$ cat config.mk
export PLATFORM = asap7
export DESIGN_NAME = spm_bus_if
export DESIGN_NICKNAME = d
export VERILOG_FILES = /design/src/rtl/spm_bus_if_pkg.sv /design/src/rtl/spm_bus_if.sv
export SDC_FILE = /design/constraint.sdc
export NUM_CORES = 1
export LEC_CHECK = 0
export ABC_AREA = 1
export BUFFER_PORTS_ARGS = -buffer_cell BUFx2_ASAP7_75t_R
export CAP_MARGIN = 20
export CELL_PAD_IN_SITES_DETAIL_PLACEMENT = 1
export CELL_PAD_IN_SITES_GLOBAL_PLACEMENT = 2
export CORE_MARGIN = 0.75
export CORE_UTILIZATION = 33
export CORNER = TC
export CTS_BUF_LIST = BUFx4_ASAP7_75t_R
export DETAILED_ROUTE_END_ITERATION = 8
export PLACE_DENSITY = 0.86
export RECOVER_POWER = 50
export SETUP_SLACK_MARGIN = 40.0
export SYNTH_ARGS = -nofsm -noshare
export SYNTH_HDL_FRONTEND = slang
export SYNTH_SLANG_ARGS = --single-unit
export TNS_END_PERCENT = 5
$ cat constraint.sdc
# times in ps, capacitances in fF
create_clock -name clk -period 280 [get_ports clk]
set_input_delay 0 -clock clk [delete_from_list [all_inputs] [get_ports clk]]
set_output_delay 0 -clock clk [all_outputs]
set_load 1 [all_outputs]
$ cat src/rtl/spm_bus_if_pkg.sv
// Shared definitions for the SPM system-bus slave: default widths, bus
// polarities and the 3-bit state encoding of the bus interface FSM.
package spm_bus_if_pkg;

  localparam int unsigned SPM_ADDR_W = 12;
  localparam int unsigned SPM_DATA_W = 32;
  localparam int unsigned SPM_DEPTH  = 2 ** SPM_ADDR_W;

  // Bus polarities: strobes and rdy_ are active-low, rw=1 means read.
  localparam logic ENABLE   = 1'b1;
  localparam logic DISABLE  = 1'b0;
  localparam logic ENABLE_  = 1'b0;
  localparam logic DISABLE_ = 1'b1;
  localparam logic READ     = 1'b1;
  localparam logic WRITE    = 1'b0;

  typedef enum logic [2:0] {
    SPM_IF_IDLE      = 3'd0,
    SPM_IF_RD_WAIT   = 3'd1,
    SPM_IF_RMW_RD    = 3'd2,
    SPM_IF_RMW_MERGE = 3'd3,
    SPM_IF_DONE      = 3'd4
  } spm_if_state_e;

endpackage

$ cat src/rtl/spm_bus_if.sv
// System-bus slave for the scratchpad memory. Converts single bus
// transactions into accesses on RAM port B; partial writes run as
// read-modify-write because the RAM has no byte enables.
// Ports:
//   clk, reset              clock, synchronous active-high reset
//   cs_, as_, rw            chip select, address strobe (active-low), read/write
//   addr, be, wr_data       word address, byte enables, write data
//   rd_data, rdy_           read data (0 unless rdy_ low), one-cycle done pulse
//   ram_addr/ram_din/ram_we registered RAM port-B controls
//   ram_dout                RAM port-B read data, one-cycle registered latency
module spm_bus_if
  import spm_bus_if_pkg::*;
#(
  parameter int unsigned ADDR_W = SPM_ADDR_W,
  parameter int unsigned DATA_W = SPM_DATA_W
) (
  input  logic                clk,
  input  logic                reset,
  input  logic                cs_,
  input  logic                as_,
  input  logic                rw,
  input  logic [ADDR_W-1:0]   addr,
  input  logic [DATA_W/8-1:0] be,
  input  logic [DATA_W-1:0]   wr_data,
  output logic [DATA_W-1:0]   rd_data,
  output logic                rdy_,
  output logic [ADDR_W-1:0]   ram_addr,
  output logic [DATA_W-1:0]   ram_din,
  output logic                ram_we,
  input  logic [DATA_W-1:0]   ram_dout
);

  localparam int unsigned BE_W = DATA_W / 8;

  // Byte-wise merge: enabled lanes take new data, others keep the old word.
  function automatic logic [DATA_W-1:0] byte_merge(input logic [DATA_W-1:0] old_w,
                                                   input logic [DATA_W-1:0] new_w,
                                                   input logic [BE_W-1:0]   en);
    logic [DATA_W-1:0] r;
    r = old_w;
    for (int i = 0; i < int'(BE_W); i++) begin
      if (en[i]) r[8*i +: 8] = new_w[8*i +: 8];
    end
    return r;
  endfunction

  spm_if_state_e     state_q, state_d;
  logic [BE_W-1:0]   be_q, be_d;
  logic [DATA_W-1:0] wdata_q, wdata_d;
  logic [ADDR_W-1:0] ram_addr_d;
  logic [DATA_W-1:0] ram_din_d;
  logic              ram_we_d;
  logic              rdy_d;
  logic              rd_valid_q, rd_valid_d;
  logic              accept;

  assign accept = (cs_ == ENABLE_) && (as_ == ENABLE_);

  // RAM output is already registered and lands in the rdy_ cycle, so the
  // read path is gated by a registered valid instead of re-registered.
  assign rd_data = rd_valid_q ? ram_dout : '0;

  // Next-state and next-output logic.
  always_comb begin
    state_d    = state_q;
    be_d       = be_q;
    wdata_d    = wdata_q;
    ram_addr_d = ram_addr;
    ram_din_d  = ram_din;
    ram_we_d   = DISABLE;
    rdy_d      = DISABLE_;
    rd_valid_d = 1'b0;
    unique case (state_q)
      SPM_IF_IDLE: begin
        if (accept) begin
          be_d    = be;
          wdata_d = wr_data;
          if (rw == READ) begin
            ram_addr_d = addr;
            state_d    = SPM_IF_RD_WAIT;
          end else if (be == {BE_W{1'b1}}) begin
            ram_addr_d = addr;
            ram_din_d  = wr_data;
            ram_we_d   = ENABLE;
            rdy_d      = ENABLE_;
          end else if (be == '0) begin
            rdy_d = ENABLE_;
          end else begin
            ram_addr_d = addr;
            state_d    = SPM_IF_RMW_RD;
          end
        end
      end
      SPM_IF_RD_WAIT: begin
        rdy_d      = ENABLE_;
        rd_valid_d = 1'b1;
        state_d    = SPM_IF_IDLE;
      end
      SPM_IF_RMW_RD: begin
        state_d = SPM_IF_RMW_MERGE;
      end
      SPM_IF_RMW_MERGE: begin
        ram_din_d = byte_merge(ram_dout, wdata_q, be_q);
        ram_we_d  = ENABLE;
        rdy_d     = ENABLE_;
        state_d   = SPM_IF_DONE;
      end
      SPM_IF_DONE: begin
        state_d = SPM_IF_IDLE;
      end
      default: begin
        state_d = SPM_IF_IDLE;
      end
    endcase
  end

  // State and output registers.
  always_ff @(posedge clk) begin
    if (reset) begin
      state_q    <= SPM_IF_IDLE;
      be_q       <= '0;
      wdata_q    <= '0;
      ram_addr   <= '0;
      ram_din    <= '0;
      ram_we     <= DISABLE;
      rdy_       <= DISABLE_;
      rd_valid_q <= 1'b0;
    end else begin
      state_q    <= state_d;
      be_q       <= be_d;
      wdata_q    <= wdata_d;
      ram_addr   <= ram_addr_d;
      ram_din    <= ram_din_d;
      ram_we     <= ram_we_d;
      rdy_       <= rdy_d;
      rd_valid_q <= rd_valid_d;
    end
  end

endmodule

After elaboration in Yosys (flattened, before gate mapping)
Cells that the tools add are included.

Bits in registers: 86. Latch bits: 0. Bits in writable memories: 0. ROM bits: 0. Output and inout bits: 78. Memories: 0.

$add $sub $neg: 0. $mul: 0. Div/mod/pow operators: 0. Magnitude comparators: 0. Eq/ne operators: 10. Shift operators: 0. Mux-type cells: 27. Bitwise operators: 2. Reduce and logical (&&, ||, !) cells: 9.

Operators with widths (number): two-way mux 32 bit (4); one-hot mux 32 bit (2 select lines) (1); two-way mux 12 bit (3); two-way mux 8 bit (4); two-way mux 3 bit (4); != test 3 bit (second input constant) (3); one-hot mux 3 bit (3 select lines) (1); two-way mux 1 bit (8); == test 3 x 2 -> 1 bit (second input constant) (2); != test 2 bit (second input constant) (3); AND reduction 3 bit (2); == test 4 bit (second input constant) (1); zero test 4 bit (1); one-hot mux 1 bit (2 select lines) (2); AND reduction 4 bit (1); == test 3 x 1 -> 1 bit (second input constant) (1); zero test 3 bit (1); NOT 1 bit (2); AND reduction 2 bit (1); nonzero test 2 bit (1); OR reduction 2 bit (1); logical AND 1 bit (1).

Depth between registers and ports, before layout
Gate-level depths: netlist of run 1.

Word-level depth: 6. Depth in mapped cells: 8.

Worst setup path after synthesis of run 1
No wires, ideal clock.

Path type: flip-flop to flip-flop. Start: reg state_q[0]. End: reg ram_din[2]. Setup time: 20.4 ps. Arrival time: 220.9 ps. Required time: 259.6 ps. Setup slack: 38.7 ps. Stages on the path, launching flop included: 9. Path buffers: 2. Cell sequence: DFFHQNx1 > INVx2 > NAND2x2 > NOR2x2 > AOI21x1 > BUFx6f > BUFx4f > OAI21x1 > NOR2x1.

Longest elaborated chain between the ends: 3.

Ends and longest elaborated chain: from (decl) (RTL line spm_bus_if.sv:47) `spm_if_state_e state_q, state_d;`; from (signal assigned) (RTL line spm_bus_if.sv:129) `state_q <= state_d;`; == test 3 x 2 -> 1 bit or zero test 3 bit (tied branches) (RTL line spm_bus_if.sv:73) `unique case (state_q)`; nonzero test 2 bit (no source line) or != test 2 bit (tied branches); AND reduction 4 bit (no source line); to (signal assigned) (RTL line spm_bus_if.sv:133) `ram_din <= ram_din_d;`; to (decl) (RTL line spm_bus_if.sv:28) `output logic [DATA_W-1:0] ram_din,`.

Several ways; a longest one is shown, not always the timed one. A chain may end at the register's enable or synchronous reset.

Worst setup path in the final report of run 1
Start: reg state_q[1]. End: reg wdata_q[12].

Longest elaborated chain between the ends: 2.

Ends and longest elaborated chain: zero test 3 bit (RTL line spm_bus_if.sv:73); AND reduction 2 bit (no source line); to (signal assigned) (RTL line spm_bus_if.sv:131) `wdata_q <= wdata_d;`; to (decl) (RTL line spm_bus_if.sv:49) `logic [DATA_W-1:0] wdata_q, wdata_d;`.

No other way between the ends.

==> results of run 1 <==
-- metrics by stage --
step           hold WS (ps)  utilization  cell area, sq um  worst slack [ps]
6_report              6.153       0.4749             102.8             30.16
5_1_grt               3.177       0.4749             102.8             27.47
4_1_cts              -9.093       0.4645             100.6             24.40
3_5_place_dp          27.17       0.3985             86.28             26.99
3_3_place_gp          26.62       0.3985             86.28             35.76
2_1_floorplan         6.949            -             73.32             38.70
-- sequential cells by signal, indices dropped and copies added, names as in the netlist --
signal	count
ram_din	32
rdy_	1
ram_we	1
rd_valid_q	1
be_q	4
wdata_q	32
ram_addr	12
state_q	3
-- final cells by class --
cell class	count	area (sq um)	area share
Multi-Input combinational cell	391	40.27	0.3916
Timing Repair Buffer	378	29.07	0.2827
Tap cell	108	3.149	0.03063
Clock inverter	5	0.3208	0.003119
Sequential cell	86	25.11	0.2442
Inverter	85	3.791	0.03686
Clock buffer	11	1.123	0.01092
-- metal layers --
metal | vias up | GRT usage | wire length (microns)
M1 | 2606 | - | -
M4 | 91 | 0.02815 | 145
M7 | - | 0 | 0
M6 | 0 | 0 | 0
M3 | 315 | 0.2058 | 1078
M5 | 0 | 0.02848 | 80
M2 | 3496 | 0.1883 | 794
-- Yosys cell counts (all sizes together) --
cell type	number	area [sq um]
AND2	48	4.199
AND4	1	0.1021
DFFHQN	86	25.08
OR3	1	0.08748
BUF	48	4.272
AOI21	38	4.432
NOR3	3	0.4811
OAI21	110	12.83
AOI211	1	0.1750
NOR2	82	7.290
INV	85	3.762
NAND2	38	3.383
NAND3	1	0.2916
OA21	68	6.940
-- worst paths after layout --
| check | startpoint | depth (start not counted) | to | slack (ps) |
|---|---|---|---|---|
| setup / recovery | state_q[1]$_SDFFE_PP0P_ | 5 | wdata_q[12]$_SDFFE_PP0P_ | 30 |
| hold / removal | addr[2] | 6 | ram_addr[2]$_SDFFE_PP0P_ | 6 |
| setup reg to reg | state_q[1]$_SDFFE_PP0P_ | 5 | wdata_q[12]$_SDFFE_PP0P_ | 30 |
| hold reg to reg | ram_din[9]$_SDFFE_PP0P_ | 2 | ram_din[9]$_SDFFE_PP0P_ | 69 |
-- what timing repair did --
action,CTS,global route
endpoints found under the setup margin,85,81
endpoints found under the hold margin,83,11
hold buffers,175,11
cloned,0,3
pin swaps,0,4
gates resized for setup,0,22
setup buffers,1,6
-- critical path, cell delays in order (launching register included) --
cell and delay (ps):
DFFHQNx1 76, NAND3x2 36, NOR2x2 23, INVx2 18, BUFx12f 23, OA21x2 37
-- cells by family after synthesis --
kind of cell | synth area share
buf+inv | 0.1096
simple gates | 0.2159
compound gates | 0.3325
flops | 0.3420
-- power by group through the flow --
stage	logic, uW	clock network (uW)	registers, uW
6_report	255	203	404
4_1_cts	245	206	404
3_3_place_gp	199	0	420
2_1_floorplan	154	0	416
3_5_place_dp	202	0	421
5_1_grt	267	218	405
==> out/qor.csv, run 1 <==
stage,metric,value,unit
routing,DRT antenna net count,0,
global_routing,largest net degree at the start of global routing,43,
routing,DRC errors left,0,
clock_tree,CTS tree,done,
power_and_ir_drop,Logic pwr share,0.295,
floorplanning,die span in x,16.41,microns
final_layout,most frequent cells in the layout,"BUFx2, OAI21x1, DFFHQNx1, INVx1, NOR2x1",
power_and_ir_drop,clock power share,0.236,
clock_tree,CTS max path bufs,2,
clock_tree,"Clk Latency, worst-skew pair",64,ps
worst_setup_path,crit path DAT,304,ps
timing,RSZ-0062 raised after global routing,true,
clock_tree,Clock transition at path regs,27,ps
power_and_ir_drop,P per Cell Area,8380,nW/um^2
synth,Ys Warns,1,
routing,total wire length,2098,microns
routing,DR vias/cell,6.117,
timing,final hold viol count,0,
timing,Fin Setup TNS,0,ps
routing,Avg WL per Cell,1.972,microns
final_layout,Ant. Diodes,0,
synth,"flops & latches, synth",86,
final_layout,"commonest non-fill, non-tap cell in the layout",BUFx2,
routing,via count,6508,
floorplanning,I/O Pins,163,
min_path,worst hold path class,primary input to register,
floorplanning,core box area,216.5,sq um
worst_setup_path,Worst setup EP type,register,
power_and_ir_drop,power after layout,861.7,uW
floorplanning,Core Rows,54,
global_routing,grt total ovfl,0,
timing,fin crit period,249.8,ps
power_and_ir_drop,Net Sw Frac,0.3092,
power_and_ir_drop,leakage power,0.09308,uW
clock_tree,CTS buffer count,9,
worst_setup_path,worst-path maximum fanout,41,
floorplanning,die area,269.2,sq um
synth,"Avg Cell Area, Syn",0.1202,sq um
job,max cap viols,0,
power_and_ir_drop,NetSw,266.5,uW
synth,sequential fraction of the synthesis area,0.3420,
power_and_ir_drop,Int Pwr,595.2,uW
final_layout,area grow syn2layout,40.25,%
clock_tree,H-Tree Level Count,3,
timing,max-slew violations,0,
global_routing,global-route wire length before repair,3195,microns
final_layout,final cell count without fillers,1064,
synth,Mapped Cells,610,
floorplanning,DIE HEIGHT,16.41,microns
status,outcome,"finished, final reports clean",
worst_setup_path,CP Data Required Time,334,ps
final_layout,fillers,1572,
global_routing,total track usage,0.09331,
routing,Starting DRT DRC Count,49,
synth,Netlist Area Pre-Place,73.32,sq um
timing,part of the cycle the worst path needs,0.8923,
timing,Final setup violation count,0,
clock_tree,Root Buffer,BUFx4,
timing,clk_skew,3.039,ps
power_and_ir_drop,Sequential Power Share,0.469,
timing,Worst slew margin,0.4337,
final_layout,Final #Nets,1036,
synth,Unique masters post-synth,22,
routing,DRT Pass-1 Iters,3,
worst_setup_path,critical path type,register to register,
clock_tree,clock net sink count,86,
synth,Syn Nets,695,
final_layout,share of layout cells above drive strength 1,0.5439,
placed_design,Placer Congestion,0.5319,
placed_design,hpwl dp,1303,microns
floorplanning,Initial Util,0.3387,
worst_setup_path,critical path startpoint category,register,
power_and_ir_drop,VDD IR-drop max,0.002502,V
placed_design,port buffer count,162,
timing,Tightest Pin Transition,181.2,ps
timing,Max Fclk,4.003,GHz
global_routing,vias in the first global route,6559,
placed_design,Inst Count DP,852,
Power figures use the tool's default switching activity.
==> run 2, diff against run 1 <==
--- a/config.mk
+++ b/config.mk
@@ -7,3 +7,2 @@
 export LEC_CHECK = 0
-export ABC_AREA = 1
 export BUFFER_PORTS_ARGS = -buffer_cell BUFx2_ASAP7_75t_R
@@ -13,3 +12,3 @@
 export CORE_MARGIN = 0.75
-export CORE_UTILIZATION = 33
+export CORE_UTILIZATION = 34
 export CORNER = TC
@@ -17,3 +16,3 @@
 export DETAILED_ROUTE_END_ITERATION = 8
-export PLACE_DENSITY = 0.86
+export PLACE_DENSITY = 0.87
 export RECOVER_POWER = 50
--- a/constraint.sdc
+++ b/constraint.sdc
@@ -4,2 +4,2 @@
 set_output_delay 0 -clock clk [all_outputs]
-set_load 1 [all_outputs]
+set_load 5 [all_outputs]
==> run 2 against run 1 <==
  * Clock skew rose by 1.1 ps
  * Routed wire length is 5.0% lower
  * Largest power group unchanged
  * Non-clock buffer count down 66
  * Flip-flop and latch count unchanged
  * Sequential share of layout area is 2.0 points higher
  * First-iteration DRC count increased by 120%
  * Highest routed layer unchanged
  * Total power down 9.9%
  * Design area fell by 7.6%
==> out/qor.csv, run 2 <==
stage,metric,value,unit
status,outcome,"finished, final reports clean",
final_layout,area taken by multi-input logic gates,39.47,sq um
routing,Starting DRT DRC Count,107,
timing,final hold viol count,0,
floorplanning,die span in x,16.03,microns
floorplanning,die area,257.1,sq um
worst_setup_path,worst-path maximum fanout,32,
global_routing,total track usage,0.09286,
routing,via count,6228,
timing,part of the cycle the worst path needs,0.9327,
routing,Avg WL per Cell,2.102,microns
global_routing,vias in the first global route,6336,
routing,DRT Pass-1 Iters,4,
routing,DRC errors left,0,
clock_tree,Clock transition at path regs,27,ps
final_layout,Ant. Diodes,0,
clock_tree,CTS buffer count,9,
timing,RSZ-0062 raised after global routing,true,
synth,Unique masters post-synth,26,
placed_design,port buffer count,162,
floorplanning,Initial Util,0.3455,
worst_setup_path,critical path type,register to register,
synth,"area leader, netlist",DFFHQNx1,
synth,synth top area cells,"DFFHQNx1, OA211x2, AND2x2",
synth,Syn Nets,651,
floorplanning,core box area,207.9,sq um
power_and_ir_drop,P per Cell Area,8165,nW/um^2
timing,Worst slew margin,0.6464,
global_routing,global-route wire length before repair,3126,microns
placed_design,Placer Congestion,0.5582,
power_and_ir_drop,leakage power,0.09325,uW
floorplanning,DIE HEIGHT,16.03,microns
worst_setup_path,CP endpoint,ram_din[22]$_SDFFE_PP0P_,
synth,"Avg Cell Area, Syn",0.1269,sq um
job,max cap viols,0,
timing,Fin Setup TNS,0,ps
clock_tree,"Clk Latency, worst-skew pair",65,ps
placed_design,hpwl dp,1306,microns
clock_tree,CTS max path bufs,2,
timing,Tightest Pin Transition,113.2,ps
final_layout,Final #Nets,922,
worst_setup_path,cell depth of the worst flop-to-flop path,4,
worst_setup_path,Worst Setup SP,state_q[2]$_SDFFE_PP0P_,
routing,DRT antenna net count,0,
synth,"flops & latches, synth",86,
synth,adder-cell share of the synthesized area,0,
worst_setup_path,critical path startpoint category,register,
synth,xor/xnor cell area share of the yosys netlist,0,
final_layout,fillers,1433,
worst_setup_path,R2R Setup Slk,19,ps
clock_tree,CTS tree,done,
min_path,Hold Crit Depth,4,
synth,Main synth FF type,DFFHQNx1,
worst_setup_path,CP Data Required Time,333,ps
synth,largest family of logic cells by synthesized area,simple AND/OR/NAND/NOR gates,
global_routing,largest net degree at the start of global routing,87,
clock_tree,Root Buffer,BUFx4,
clock_tree,H-Tree Level Count,3,
synth,Netlist Area Pre-Place,71.82,sq um
power_and_ir_drop,VDD IR-drop max,0.002353,V
timing,Max Fclk,3.829,GHz
timing,worst setup margin,18.84,ps
final_layout,area grow syn2layout,32.36,%
timing,fin crit period,261.2,ps
synth,Simple-Gate Fraction of Synth Area,0.3662,
global_routing,grt total ovfl,0,
timing,max-slew violations,0,
synth,"FFs w/ async S/R, synth",0,
timing,Final setup violation count,0,
synth,Mapped Cells,566,
worst_setup_path,crit path DAT,314,ps
floorplanning,Core Rows,53,
synth,sequential fraction of the synthesis area,0.3492,
synth,post-synthesis compound-gate area fraction,0.1833,
final_layout,Register Area,25.09,sq um
worst_setup_path,Worst setup EP type,register,
worst_setup_path,Reg-to-Reg End,ram_din[22]$_SDFFE_PP0P_,
floorplanning,I/O Pins,163,
worst_setup_path,R2R Path Start,state_q[2]$_SDFFE_PP0P_,
timing,clk_skew,4.105,ps
placed_design,DP Worst Slack,10.12,ps
final_layout,share of layout cells above drive strength 1,0.6591,
synth,Commonest cells post-synth,"DFFHQNx1, OA211x2, AND2x2",
synth,Ys Warns,1,
routing,DR vias/cell,6.570,
synth,Synth top area share,0.3492,
final_layout,"commonest non-fill, non-tap cell in the layout",BUFx2,
final_layout,most frequent cells in the layout,"BUFx2, DFFHQNx1, OA211x2, AND2x2, INVx1",
clock_tree,clock net sink count,86,
min_path,worst hold path class,primary input to register,
synth,most frequent cell after synthesis,DFFHQNx1,
routing,total wire length,1993,microns
final_layout,leading registers by flop count,"ram_din (32), wdata_q (32), ram_addr (12)",
run 2: changes by cell type after synthesis, sizes merged, moves of 33 or more:
| cell | previous run | this run |
|---|---|---|
| OAI21 | 110 | 1 |
| OA211 | 0 | 81 |
| OA21 | 68 | 1 |
| NOR2 | 82 | 34 |
| OR2 | 0 | 44 |
| AOI21 | 38 | 0 |
| AO21 | 0 | 33 |
| OR5 | 0 | 33 |
run 2: worst min-delay path by stage:
stage	start	to	slack, ps
2_1_floorplan	rw	rdy_$_SDFF_PP1_	10
3_3_place_gp	addr[6]	ram_addr[6]$_SDFFE_PP0P_	36
3_5_place_dp	addr[6]	ram_addr[6]$_SDFFE_PP0P_	36
4_1_cts	wr_data[11]	wdata_q[11]$_SDFFE_PP0P_	0.005
5_1_grt	addr[10]	ram_addr[10]$_SDFFE_PP0P_	0.1
6_report	addr[5]	ram_addr[5]$_SDFFE_PP0P_	3
run 2: timing repair:
| item | CTS | global route |
|---|---|---|
| cloned | 0 | 0 |
| hold buffers | 112 | 14 |
| setup buffers | 3 | 0 |
| endpoints found under the hold margin | 83 | 15 |
| gates resized for setup | 14 | 4 |
| endpoints found under the setup margin | 68 | 59 |
run 2: per-layer routing:
layer	vias to the layer above	global-route usage	wire length, microns
M1	2485	-	-
M2	3300	0.2007	784
M4	89	0.02823	161
M3	354	0.1933	973
M5	0	0.02826	72
M6	0	0	0
M7	-	0	0
run 2: report_power, final:
part | internal [uW] | leakage (uW) | total (uW) | switching (uW)
Combinational | 96.9 | 0.0726 | 185 | 87.6
Sequential | 385 | 0.0192 | 397 | 11.7
Clock | 70.3 | 0.00153 | 195 | 125
run 2: critical path: stages, from the launching register on:
cell and delay (ps):
DFFHQNx2 68, AND3x1 46, AND4x2 52, OR2x6 38, AO21x2 29
run 2: cell families (layout without fill, tap and decap cells):
| family | after synthesis | in the layout |
|---|---|---|
| AO/OA/AOI/OAI | 117 | 117 |
| flip-flops | 86 | 86 |
| AND/OR/NAND/NOR | 258 | 258 |
| buffers and inverters | 105 | 381 |
run 2: area by class of cell:
| type | instances | area share |
|---|---|---|
| clock buffers | 10 | 0.01074 |
| flip-flops and latches | 86 | 0.2640 |
| inverters | 53 | 0.02454 |
| clock inverters | 6 | 0.003834 |
| well taps | 106 | 0.03252 |
| multi-input cells | 375 | 0.4152 |
| repair buffers | 312 | 0.2492 |
run 2: stage by stage:
step / hold WS (ps) / total power (uW) / area [sq um] / utilization / cells
5_1_grt: 0.1238 / 802.2 / 95.06 / 0.4573 / 948
3_5_place_dp: 36.09 / 566.0 / 83.97 / 0.4039 / 803
6_report: 3.082 / 776.2 / 95.06 / 0.4573 / 948
2_1_floorplan: 9.869 / 522.8 / 71.82 / - / 566
4_1_cts: 0.004712 / 776.6 / 94.11 / 0.4528 / 934
3_3_place_gp: 35.78 / 563.4 / 83.97 / 0.4039 / 803
==> run 3, diff against run 2 <==
==> constraint.sdc (replaced) <==
# times in ps, capacitances in fF
create_clock -name clk -period 280 [get_ports clk]
set_input_delay 14 -clock clk [delete_from_list [all_inputs] [get_ports clk]]
set_output_delay 14 -clock clk [all_outputs]
set_load 5 [all_outputs]
==> run 3 against run 2 <==
  * Count of clock-buffer cells in the layout grew 3
  * Non-clock buffer count shrank 38
  * Global-route usage shrank 0.47 points
  * Combinational power shrank 5%
  * Via count shrank 2.2%
  * Clock power grew 7%
  * Critical path depth grew 1
  * Largest cell class unchanged
  * Highest routed layer unchanged
==> out/qor.csv, run 3 (synthesized netlist as in run 2, its figures left out) <==
stage,metric,value,unit
status,outcome,"finished, final reports clean",
timing,part of the cycle the worst path needs,0.9147,
routing,DRT antenna net count,0,
timing,clk_skew,3.424,ps
final_layout,area grow syn2layout,28.77,%
job,max cap viols,0,
clock_tree,"Clk Latency, worst-skew pair",64,ps
power_and_ir_drop,VDD IR-drop max,0.002434,V
timing,RSZ-0062 raised after global routing,true,
final_layout,area taken by multi-input logic gates,39.42,sq um
worst_setup_path,number of cells on the critical path,5,
worst_setup_path,cell depth of the worst flop-to-flop path,5,
clock_tree,clock net sink count,86,
final_layout,Final #Nets,884,
timing,Worst slew margin,0.6676,
power_and_ir_drop,Sequential Power Share,0.509,
global_routing,total track usage,0.08812,
clock_tree,Root Buffer,BUFx4,
final_layout,fillers,1466,
placed_design,Placer Congestion,0.5601,
routing,M3 WL post-DR,927,microns
min_path,worst hold path class,primary input to register,
worst_setup_path,Crit path top cell by count,NAND2x1,
worst_setup_path,cell family with most CP delay,simple AND/OR/NAND/NOR gates,
floorplanning,die span in x,16.03,microns
timing,max-slew violations,0,
final_layout,"commonest non-fill, non-tap cell in the layout",BUFx2,
timing,Max Fclk,3.904,GHz
floorplanning,core box area,207.9,sq um
power_and_ir_drop,Net Sw Frac,0.2802,
clock_tree,CTS buffer count,9,
routing,DR vias/cell,6.697,
timing,Final setup violation count,0,
final_layout,Ant. Diodes,0,
worst_setup_path,R2R Path Start,state_q[0]$_SDFFE_PP0P_,
worst_setup_path,critical path startpoint category,register,
power_and_ir_drop,clock power share,0.266,
placed_design,port buffer count,162,
floorplanning,DIE HEIGHT,16.03,microns
final_layout,Register Area,25.09,sq um
routing,M4 WL,190,microns
timing,fin crit period,256.1,ps
worst_setup_path,critical path type,register to register,
clock_tree,H-Tree Level Count,3,
worst_setup_path,Max stage delay on crit path,69,ps
floorplanning,die area,257.1,sq um
worst_setup_path,worst-path cell chain,"AND3x4, NAND2x1, BUFx3, NAND2x1, OA211x2",
timing,final hold viol count,0,
worst_setup_path,WP buf/inv,1,
clock_tree,CTS max path bufs,2,
power_and_ir_drop,Logic pwr share,0.225,
floorplanning,I/O Pins,163,
final_layout,leading registers by flop count,"ram_din (32), wdata_q (32), ram_addr (12)",
worst_setup_path,R2R Setup Slk,24,ps
final_layout,share of layout cells above drive strength 1,0.6468,
global_routing,grt total ovfl,0,
worst_setup_path,Worst setup EP type,register,
routing,length of routed wiring on M2,738,microns
global_routing,vias in the first global route,6083,
power_and_ir_drop,NetSw,218.7,uW
placed_design,hpwl dp,1307,microns
worst_setup_path,CP Data Required Time,341,ps
worst_setup_path,worst-path maximum fanout,34,
clock_tree,Clock transition at path regs,25,ps
worst_setup_path,Worst Setup SP,state_q[0]$_SDFFE_PP0P_,
global_routing,largest net degree at the start of global routing,40,
routing,Starting DRT DRC Count,188,
routing,total wire length,1924,microns
routing,DRC errors left,0,
routing,Avg WL per Cell,2.114,microns
power_and_ir_drop,Int Pwr,561.5,uW
power_and_ir_drop,leakage power,0.09112,uW
worst_setup_path,Worst path slowest cell,DFFHQNx1,
floorplanning,Core Rows,53,
global_routing,global-route wire length before repair,2950,microns
clock_tree,CTS tree,done,
worst_setup_path,Reg-to-Reg End,wdata_q[18]$_SDFFE_PP0P_,
final_layout,most frequent cells in the layout,"BUFx2, DFFHQNx1, OA211x2, AND2x2, INVx1",
routing,via count,6094,
final_layout,final core occ,0.4449,
routing,DRT Pass-1 Iters,4,
timing,Tightest Pin Transition,106.4,ps
timing,Fin Setup TNS,0,ps
floorplanning,Initial Util,0.3455,
timing,hold slack,3.985,ps
worst_setup_path,crit path DAT,317,ps
power_and_ir_drop,P per Cell Area,8437,nW/um^2
worst_setup_path,CP endpoint,wdata_q[18]$_SDFFE_PP0P_,
run 3: cell types whose count changed in the layout (fill, tap and decap cells not counted), moves of 2 or more:
cell / previous run / this run
INVx1: 52 / 49
BUFx10: 1 / 3
BUFx2: 291 / 251
BUFx4: 10 / 13
run 3: tightest hold or removal path, cell delays in order:
cell	delay (ps)
BUFx2	16
BUFx2	22
OA211x2	31
run 3: worst min-delay path by stage:
stage | cells past startpoint | slack [ps] | to | from
after CTS | 3 | 0.3 | ram_addr[4]$_SDFFE_PP0P_ | addr[4]
final | 3 | 4 | be_q[2]$_SDFFE_PP0P_ | be[2]
after detailed placement | 3 | 50 | rdy_$_SDFF_PP1_ | rw
after floorplan | 2 | 24 | rdy_$_SDFF_PP1_ | rw
after global routing | 3 | 0.5 | be_q[2]$_SDFFE_PP0P_ | be[2]
after global placement | 2 | 50 | ram_addr[6]$_SDFFE_PP0P_ | addr[6]
run 3: what timing repair did:
item / CTS / global route
hold endpoints to repair: 45 / 11
setup buffers: 3 / 1
hold buffers: 75 / 11
endpoints found under the setup margin: 68 / 48
pin swaps: 0 / 2
resized for setup: 15 / 3
run 3: power groups by stage:
stage	sequential (uW)	combinational [uW]	clock, uW
after CTS	397	173	211
after floorplan	413	110	0
after global placement	412	152	0
final	397	175	208
after global routing	398	184	223
after detailed placement	412	154	0
run 3: layout make-up:
| cell class | instances | share of cell area |
|---|---|---|
| timing repair buffer | 274 | 0.2269 |
| clock inverter | 3 | 0.001892 |
| clock buffer | 13 | 0.01435 |
| tap | 106 | 0.03342 |
| inverter | 53 | 0.02586 |
| sequential | 86 | 0.2713 |
| multi-input combinational | 375 | 0.4263 |
run 3: per-layer routing:
| layer | vias to the layer above | track usage | share of wire |
|---|---|---|---|
| M1 | 2409 | - | - |
| M2 | 3179 | 0.1954 | 0.38 |
| M3 | 416 | 0.1786 | 0.48 |
| M4 | 90 | 0.02747 | 0.099 |
| M5 | 0 | 0.02700 | 0.035 |
| M6 | 0 | 0 | 0 |
| M7 | - | 0 | 0 |
run 3: metrics by stage:
| step | instance area (sq um) | total power, uW | setup slack (ps) | std cells |
|---|---|---|---|---|
| final | 92.48 | 780.3 | 23.88 | 910 |
| after global routing | 92.48 | 804.9 | 17.29 | 910 |
| after CTS | 91.66 | 781.2 | 39.39 | 898 |
| after detailed placement | 84.05 | 566.3 | 10.89 | 804 |
| after global placement | 84.05 | 563.8 | 16.42 | 804 |
| after floorplan | 71.82 | 522.8 | 28.20 | 566 |
